`config.mk`:
```
export PLATFORM = asap7
export DESIGN_NAME = uart_instr_server
export DESIGN_NICKNAME = d
export VERILOG_FILES = /design/src/rtl/bitty_uart_pkg.sv /design/src/rtl/instr_mem.sv /design/src/rtl/uart_instr_server.sv
export SDC_FILE = /design/constraint.sdc
export NUM_CORES = 2
export LEC_CHECK = 0
export CORE_MARGIN = 1
export CORE_UTILIZATION = 57
export CORNER = TC
export CTS_CLUSTER_DIAMETER = 25
export DETAILED_ROUTE_END_ITERATION = 6
export DONT_BUFFER_PORTS = 1
export GPL_TIMING_DRIVEN = 0
export PLACE_DENSITY = 0.83
export SETUP_SLACK_MARGIN = 5.0
export SLEW_MARGIN = 25
export SYNTH_ARGS = -nofsm -noshare
export SYNTH_HDL_FRONTEND = slang
export SYNTH_SLANG_ARGS = --single-unit
export TNS_END_PERCENT = 5
```
`constraint.sdc`:
```
# times in ps, capacitances in fF
create_clock -name clk -period 380 [get_ports clk]
set_clock_uncertainty 15 [all_clocks]
set_input_delay 76 -clock clk [delete_from_list [all_inputs] [get_ports clk]]
set_output_delay 76 -clock clk [all_outputs]
set_load 2 [all_outputs]
```
`src/rtl/bitty_uart_pkg.sv`:
```
// bitty_uart_pkg: shared states and sizing for the Bitty UART instruction server.
package bitty_uart_pkg;
  localparam int RESP_BYTES = 2;
  localparam int DEFAULT_ADDR_W = 8;
  localparam int DEFAULT_DATA_W = 8 * RESP_BYTES;
  typedef enum logic [2:0] {
    IDLE,
    LOOKUP,
    SEND_HI,
    WAIT_HI,
    SEND_LO,
    WAIT_LO
  } state_e;
endpackage

```
`src/rtl/instr_mem.sv`:
```
// instr_mem: instruction store with a synchronous write port and an enabled registered read port.
module instr_mem
  import bitty_uart_pkg::*;
#(
  parameter int ADDR_W = DEFAULT_ADDR_W,
  parameter int DATA_W = DEFAULT_DATA_W
) (
  input  logic              clk,
  input  logic              wr_en,
  input  logic [ADDR_W-1:0] wr_addr,
  input  logic [DATA_W-1:0] wr_data,
  input  logic              rd_en,
  input  logic [ADDR_W-1:0] rd_addr,
  output logic [DATA_W-1:0] rd_data_q
);
  logic [DATA_W-1:0] mem_q [2**ADDR_W];
  // A write in the read cycle is forwarded so it is visible on the following cycle.
  always_ff @(posedge clk) begin
    if (wr_en) mem_q[wr_addr] <= wr_data;
    if (rd_en) rd_data_q <= (wr_en && wr_addr == rd_addr) ? wr_data : mem_q[rd_addr];
  end
endmodule

```
`src/rtl/uart_instr_server.sv`:
```
// uart_instr_server: answers UART address bytes with the 16-bit instruction word, high byte first.
module uart_instr_server
  import bitty_uart_pkg::*;
#(
  parameter int ADDR_W = DEFAULT_ADDR_W,
  parameter int DATA_W = DEFAULT_DATA_W
) (
  input  logic              clk,
  input  logic              reset,
  input  logic              rx_done,
  input  logic [7:0]        rx_data,
  input  logic              tx_done,
  output logic              tx_en,
  output logic [7:0]        tx_data,
  input  logic              wr_en,
  input  logic [ADDR_W-1:0] wr_addr,
  input  logic [DATA_W-1:0] wr_data,
  output logic              busy,
  output logic              overrun,
  output logic [7:0]        req_count
);
  state_e            state_q, state_d;
  logic              tx_en_q, tx_en_d;
  logic [7:0]        tx_data_q, tx_data_d;
  logic              busy_q, busy_d;
  logic              overrun_q, overrun_d;
  logic [7:0]        req_count_q, req_count_d;
  logic [DATA_W-1:0] resp;
  logic              rd_en;

  // The address is sampled straight off rx_data; the read result then stays frozen as the response.
  assign rd_en = (state_q == IDLE) && rx_done;

  instr_mem #(.ADDR_W(ADDR_W), .DATA_W(DATA_W)) u_mem (
    .clk      (clk),
    .wr_en    (wr_en),
    .wr_addr  (wr_addr),
    .wr_data  (wr_data),
    .rd_en    (rd_en),
    .rd_addr  (rx_data[ADDR_W-1:0]),
    .rd_data_q(resp)
  );

  always_comb begin
    state_d     = state_q;
    tx_en_d     = 1'b0;
    tx_data_d   = tx_data_q;
    req_count_d = req_count_q;
    overrun_d   = overrun_q | (rx_done && state_q != IDLE);
    unique case (state_q)
      IDLE:    state_d = rx_done ? LOOKUP : IDLE;
      LOOKUP: begin
        state_d   = SEND_HI;
        tx_en_d   = 1'b1;
        tx_data_d = resp[DATA_W-1 -: 8];
      end
      SEND_HI: state_d = WAIT_HI;
      WAIT_HI: if (tx_done) begin
        state_d   = SEND_LO;
        tx_en_d   = 1'b1;
        tx_data_d = resp[7:0];
      end
      SEND_LO: state_d = WAIT_LO;
      WAIT_LO: if (tx_done) begin
        state_d     = IDLE;
        req_count_d = req_count_q + 8'd1;
      end
      default: state_d = IDLE;
    endcase
    busy_d = state_d != IDLE;
  end

  always_ff @(posedge clk) begin
    if (!reset) begin
      state_q     <= IDLE;
      tx_en_q     <= 1'b0;
      tx_data_q   <= 8'h00;
      busy_q      <= 1'b0;
      overrun_q   <= 1'b0;
      req_count_q <= 8'h00;
    end else begin
      state_q     <= state_d;
      tx_en_q     <= tx_en_d;
      tx_data_q   <= tx_data_d;
      busy_q      <= busy_d;
      overrun_q   <= overrun_d;
      req_count_q <= req_count_d;
    end
  end

  assign tx_en     = tx_en_q;
  assign tx_data   = tx_data_q;
  assign busy      = busy_q;
  assign overrun   = overrun_q;
  assign req_count = req_count_q;
endmodule

```
* After elaboration in Yosys (flattened, before gate mapping)
Memories as Yosys holds them, arrays and structs flattened. A register that Yosys moved wholly into a read port is not among the register bits. Cells that the tools add are included.
Word-level totals: memories kept 1, output and inout bits 19, register bits after elaboration 22, RAM bits 4096, bits of input ports 37, word-level logic and storage cells 33
Operators by class: $add $sub $neg 1, multiplexer cells 10, reduce and logical (&&, ||, !) cells 8, bitwise operators 1, equal/unequal tests 6
Memories:
- u_mem.mem_q | depth 256, bits a word 16, rd ports 1, clocked after memory_dff 1, write ports 1, line instr_mem.sv:16 | logic [DATA_W-1:0] mem_q [2**ADDR_W];
Operators by type and width (count):
- 3-bit case mux with 6 select lines | 1
- 8-bit case mux with 2 select lines | 1
- 8-bit by 1-bit adder with 8-bit output (second input constant) | 1
- 8-bit 2-to-1 mux | 1
- 3-bit by 2-bit equality test with 1-bit output (second input constant) | 2
- 3-bit equality test (second input constant) | 2
- 3-bit 2-to-1 mux | 2
- 3-bit nonzero test | 2
- 1-bit 2-to-1 mux | 4
- 2-bit AND reduction | 2
- 3-bit by 1-bit equality test with 1-bit output (second input constant) | 1
- 3-bit logical NOT | 1
- 1-bit logical AND | 2
- 2-bit inequality test (second input constant) | 1
- 1-bit case mux with 2 select lines | 1
- 2-bit nonzero test | 1
- 1-bit bitwise OR | 1

* Longest topological paths before layout
word-level depth 3, depth in mapped cells 13, mapped depth without buffers 8

* Cells and area by module
A second synthesis with hierarchy kept.
Unflattened totals: cell total of the unflattened synthesis 21350, area total of the unflattened synthesis 2750.182 sq um
By module, submodules not included:
- instr_mem | cells an instance 21217, area each 2733.633 sq um, sequential area each 1199.059 sq um, times used 1
- uart_instr_server | cells an instance 133, area each 16.548 sq um, sequential area each 6.415 sq um, times used 1

* Worst setup path before layout
OpenSTA, ideal clock, no wires.
kind input port to flip-flop, start point input port rx_data[1], end point register u_mem.rd_data_q[4], read port of u_mem.mem_q, setup slack -22.3 ps, cell stages on the path 11, library setup time 21.0 ps, data required time 344.0 ps, arrival 366.3 ps, cells stage by stage BUFx6f -> BUFx12f -> BUFx3 -> BUFx2 -> BUFx3 -> BUFx2 -> AO21x1 -> AO32x1 -> OA211x2 -> OR4x1 -> OAI21x1
RTL lines:
- start, declared | line uart_instr_server.sv:11 | input logic [7:0] rx_data,
- end, declared | line instr_mem.sv:14 | output logic [DATA_W-1:0] rd_data_q

==> results.tsv <==
metric	value	unit
Netlist cell types	42	
sequential area share after synthesis	0.438	
failing checks	DRC, setup timing	
ranking of synthesized cells by area	DFFHQNx1 44%, AO21x1 15%, NOR2x1 13%	
Final Util	0.620	
DR vias	274000	
die area	5110	sq um
Nets	21900	
Simple-Gate Fraction of Synth Area	0.228	
Mapped Nets	21300	
drt pass-1 iters	7	
core area	4820	sq um
critical path peak fanout	10	
dpl hpwl	113000	um
placed cell area	2780	sq um
Final Critical Period	476	ps
PD cells	11100	nW/um^2
H-tree levels	4	
Die Height	71.5	um
critical path arrival	589	ps
Clk pin slew, worst setup/hold paths	19	ps
setup TNS	-32455	ps
Yosys reg bits	4134	
CTS tree	built	
worst hold-check path type	in -> reg	
clock buffer depth	4	
post-route setup slack	-96.1	ps
Global Route Usage Sum	0.382	
relative slew slack	0.121	
clock share of power	0.347	
Overall Power	0.0331	W
Syn Area/Cell	0.129	sq um
Net Switching	0.00929	W
adder-cell area share of the yosys netlist	0	
Comb pwr share	0.184	
layout overhead on the synthesized area	8.49	%
CP max stage delay	55	ps
Die X	71.5	um
Crit path buffers/inverters	5	
number of global-route vias before repair	195000	
post-synth top area cell	DFFHQNx1	
Antenna Nets Post-Route	0	
critical path capture point type	flop	
Num CTS Buffers	213	
row cnt	257	
startpoint types	primary input	
# setup viols final	1666	
critical path, cell by cell	BUFx2 > BUFx4f > NAND2x2 > BUFx6f > BUFx6f > BUFx4f > OR4x1 > AO32x1 > AO21x1 > AND4x2 > OA21x2	
Cells after Synth	21300	
largest net degree at the start of global routing	27	
Root Buffer	BUFx16f	
synthesized cell area	2750	sq um
XOR/XNOR Fraction of Synth Area	0.000291	
max_cap viols	0	
Initial Utilization	0.571	
number of vias per cell	12.0	
post-route cell area	2990	sq um
share of cells above drive strength 1	0.259	
Leak	2730	nW
port bufs	0	
Hold Slack	15.5	ps
clock latency on the worst-skew pair	162	ps
main combinational cell family by area after synthesis	compound AO/OA/AOI/OAI gates	
share of the synthesized area in the top cell type	0.438	
crit share post-route	1.25	
CP delay by family, top	buffers and inverters	
YS warnings	1	
Total Wirelength	173000	um
io pins	56	
gr ovfl total	0	
slowest stage cell, crit path	OR4x1	
RSZ-0062 raised after global routing	true	
Seq pwr share	0.470	
Max IR drop VDD	6.91	mV
DR DRC count	2	
DRT iter0 DRCs	13500	
post-synthesis compound-gate area fraction	0.262	
type of the worst setup path	in -> reg	
result of the run	finished, violations left	
Filler Cell Count	22300	
worst-margin pin slew	281	ps
clk sinks	4134	
Critical Path RT	493	ps
final hold violation count	0	
GP Congestion	0.925	
max-slew violations	0	
average wire per standard cell	7.59	um
cell-internal power	0.0238	W
sw frac	0.281	
Max Clk Rate	2.10	GHz
global-route wire length before repair	205000	um
antenna cell count	0	
## metal layers
layer / up-vias / track usage / routed length [um]
M7: - / 0.0853 / 5820
M6: 2115 / 0.174 / 13600
M5: 7359 / 0.354 / 27800
M4: 17900 / 0.386 / 42600
M3: 44200 / 0.531 / 54900
M2: 129000 / 0.532 / 28600
M1: 72700 / - / -
## timing repair
action	in CTS	in global routing
hold buffers	111	0
setup endpoints to repair	882	859
setup buffers	148	116
resized for setup	1639	321
hold endpoints to repair	752	0
pin swaps	103	82
cloned	7	5
## worst paths after layout
| check | startpoint | endpoint | slack [ps] | cells past startpoint |
|---|---|---|---|---|
| min reg2reg | u_mem.rd_data_q[3] | u_mem.rd_data_q[3] | 53 | 2 |
| max reg2reg | u_mem.mem_q[190][9] | u_mem.rd_data_q[9] | -33 | 8 |
| max | rx_data[3] | u_mem.rd_data_q[13] | -96 | 11 |
| min | wr_data[6] | u_mem.mem_q[86][6] | 15 | 3 |
## worst min-delay path, delay by kind of cell
| kind | cells | cell delay [ps] |
|---|---|---|
| buffers and inverters | 2 | 88 |
| AOI/OAI and AO/OA | 1 | 26 |
## cells by family after synthesis
group / count (synthesis)
AND/OR/NAND/NOR: 7136
buffers and inverters: 2968
AO/OA/AOI/OAI: 7054
XOR/XNOR: 5
flip-flops: 4134
## layout by cell type (no fill, tap or decap), types with 168 or more instances in the layout
cell type / instances
BUFx2: 1535
BUFx24: 210
OAI21x1: 247
NAND2x1: 1262
BUFx12f: 168
BUFx3: 371
BUFx4f: 183
BUFx6f: 227
OA211x2: 1223
DFFHQNx1: 4134
AND2x2: 630
AO21x1: 4722
OR2x2: 598
OR4x1: 226
NOR2x1: 4159
INVx1: 857
AOI211x1: 379
## flip-flops by register name, summed over array words and instances, names as in the netlist
name,flops
state_q,3
req_count,8
u_mem.rd_data_q,16
busy,1
overrun,1
tx_en,1
tx_data,8
u_mem.mem_q,4096
## stage by stage
step,instances,setup WS (ps)
after floorplan,21300,-4.96
after global placement,22100,-363
after detailed placement,22100,-312
after CTS,22700,-18.5
after global routing,22800,-39.4
final,22800,-96.1
## area by class of cell
type,instances,area (sq um),share of cell area
clock buffers,329,111,0.0373
inverters,865,38.1,0.0128
well taps,773,22.5,0.00755
multi-input cells,14200,1350,0.453
clock inverters,54,7.22,0.00242
plain buffers,2101,210,0.0702
flip-flops and latches,4134,1210,0.404
repair buffers,388,39.2,0.0131
## power by group through the flow
stage	Combinational (W)	Clock [W]	Sequential, W
6_report	0.00607	0.0115	0.0155
5_1_grt	0.00584	0.0115	0.0156
4_1_cts	0.00554	0.0111	0.0156
3_5_place_dp	0.00529	0	0.0160
2_1_floorplan	0.00371	0	0.0158
3_3_place_gp	0.00525	0	0.0160
## synthesized netlist by cell type, drive strengths merged
cell type	number
AO33	101
DFFHQN	4134
OAI21	247
AO222	12
OA31	3
AO32	51
AOI221	4
AOI21	15
BUF	2103
AO31	2
OA211	1223
AOI22	9
OR3	48
OR5	9
AND2	639
OA33	112
NAND2	1268
AND5	9
NOR2	4161
OA222	4
XNOR2	5
OR4	231
AND3	154
AO22	1
AO221	59
OA21	36
INV	865
AOI211	379
OA221	22
AO211	1
AND4	18
OR2	599
OA22	22
AO21	4742
OAI22	9
No activity file was read; power rests on OpenSTA's default activity.
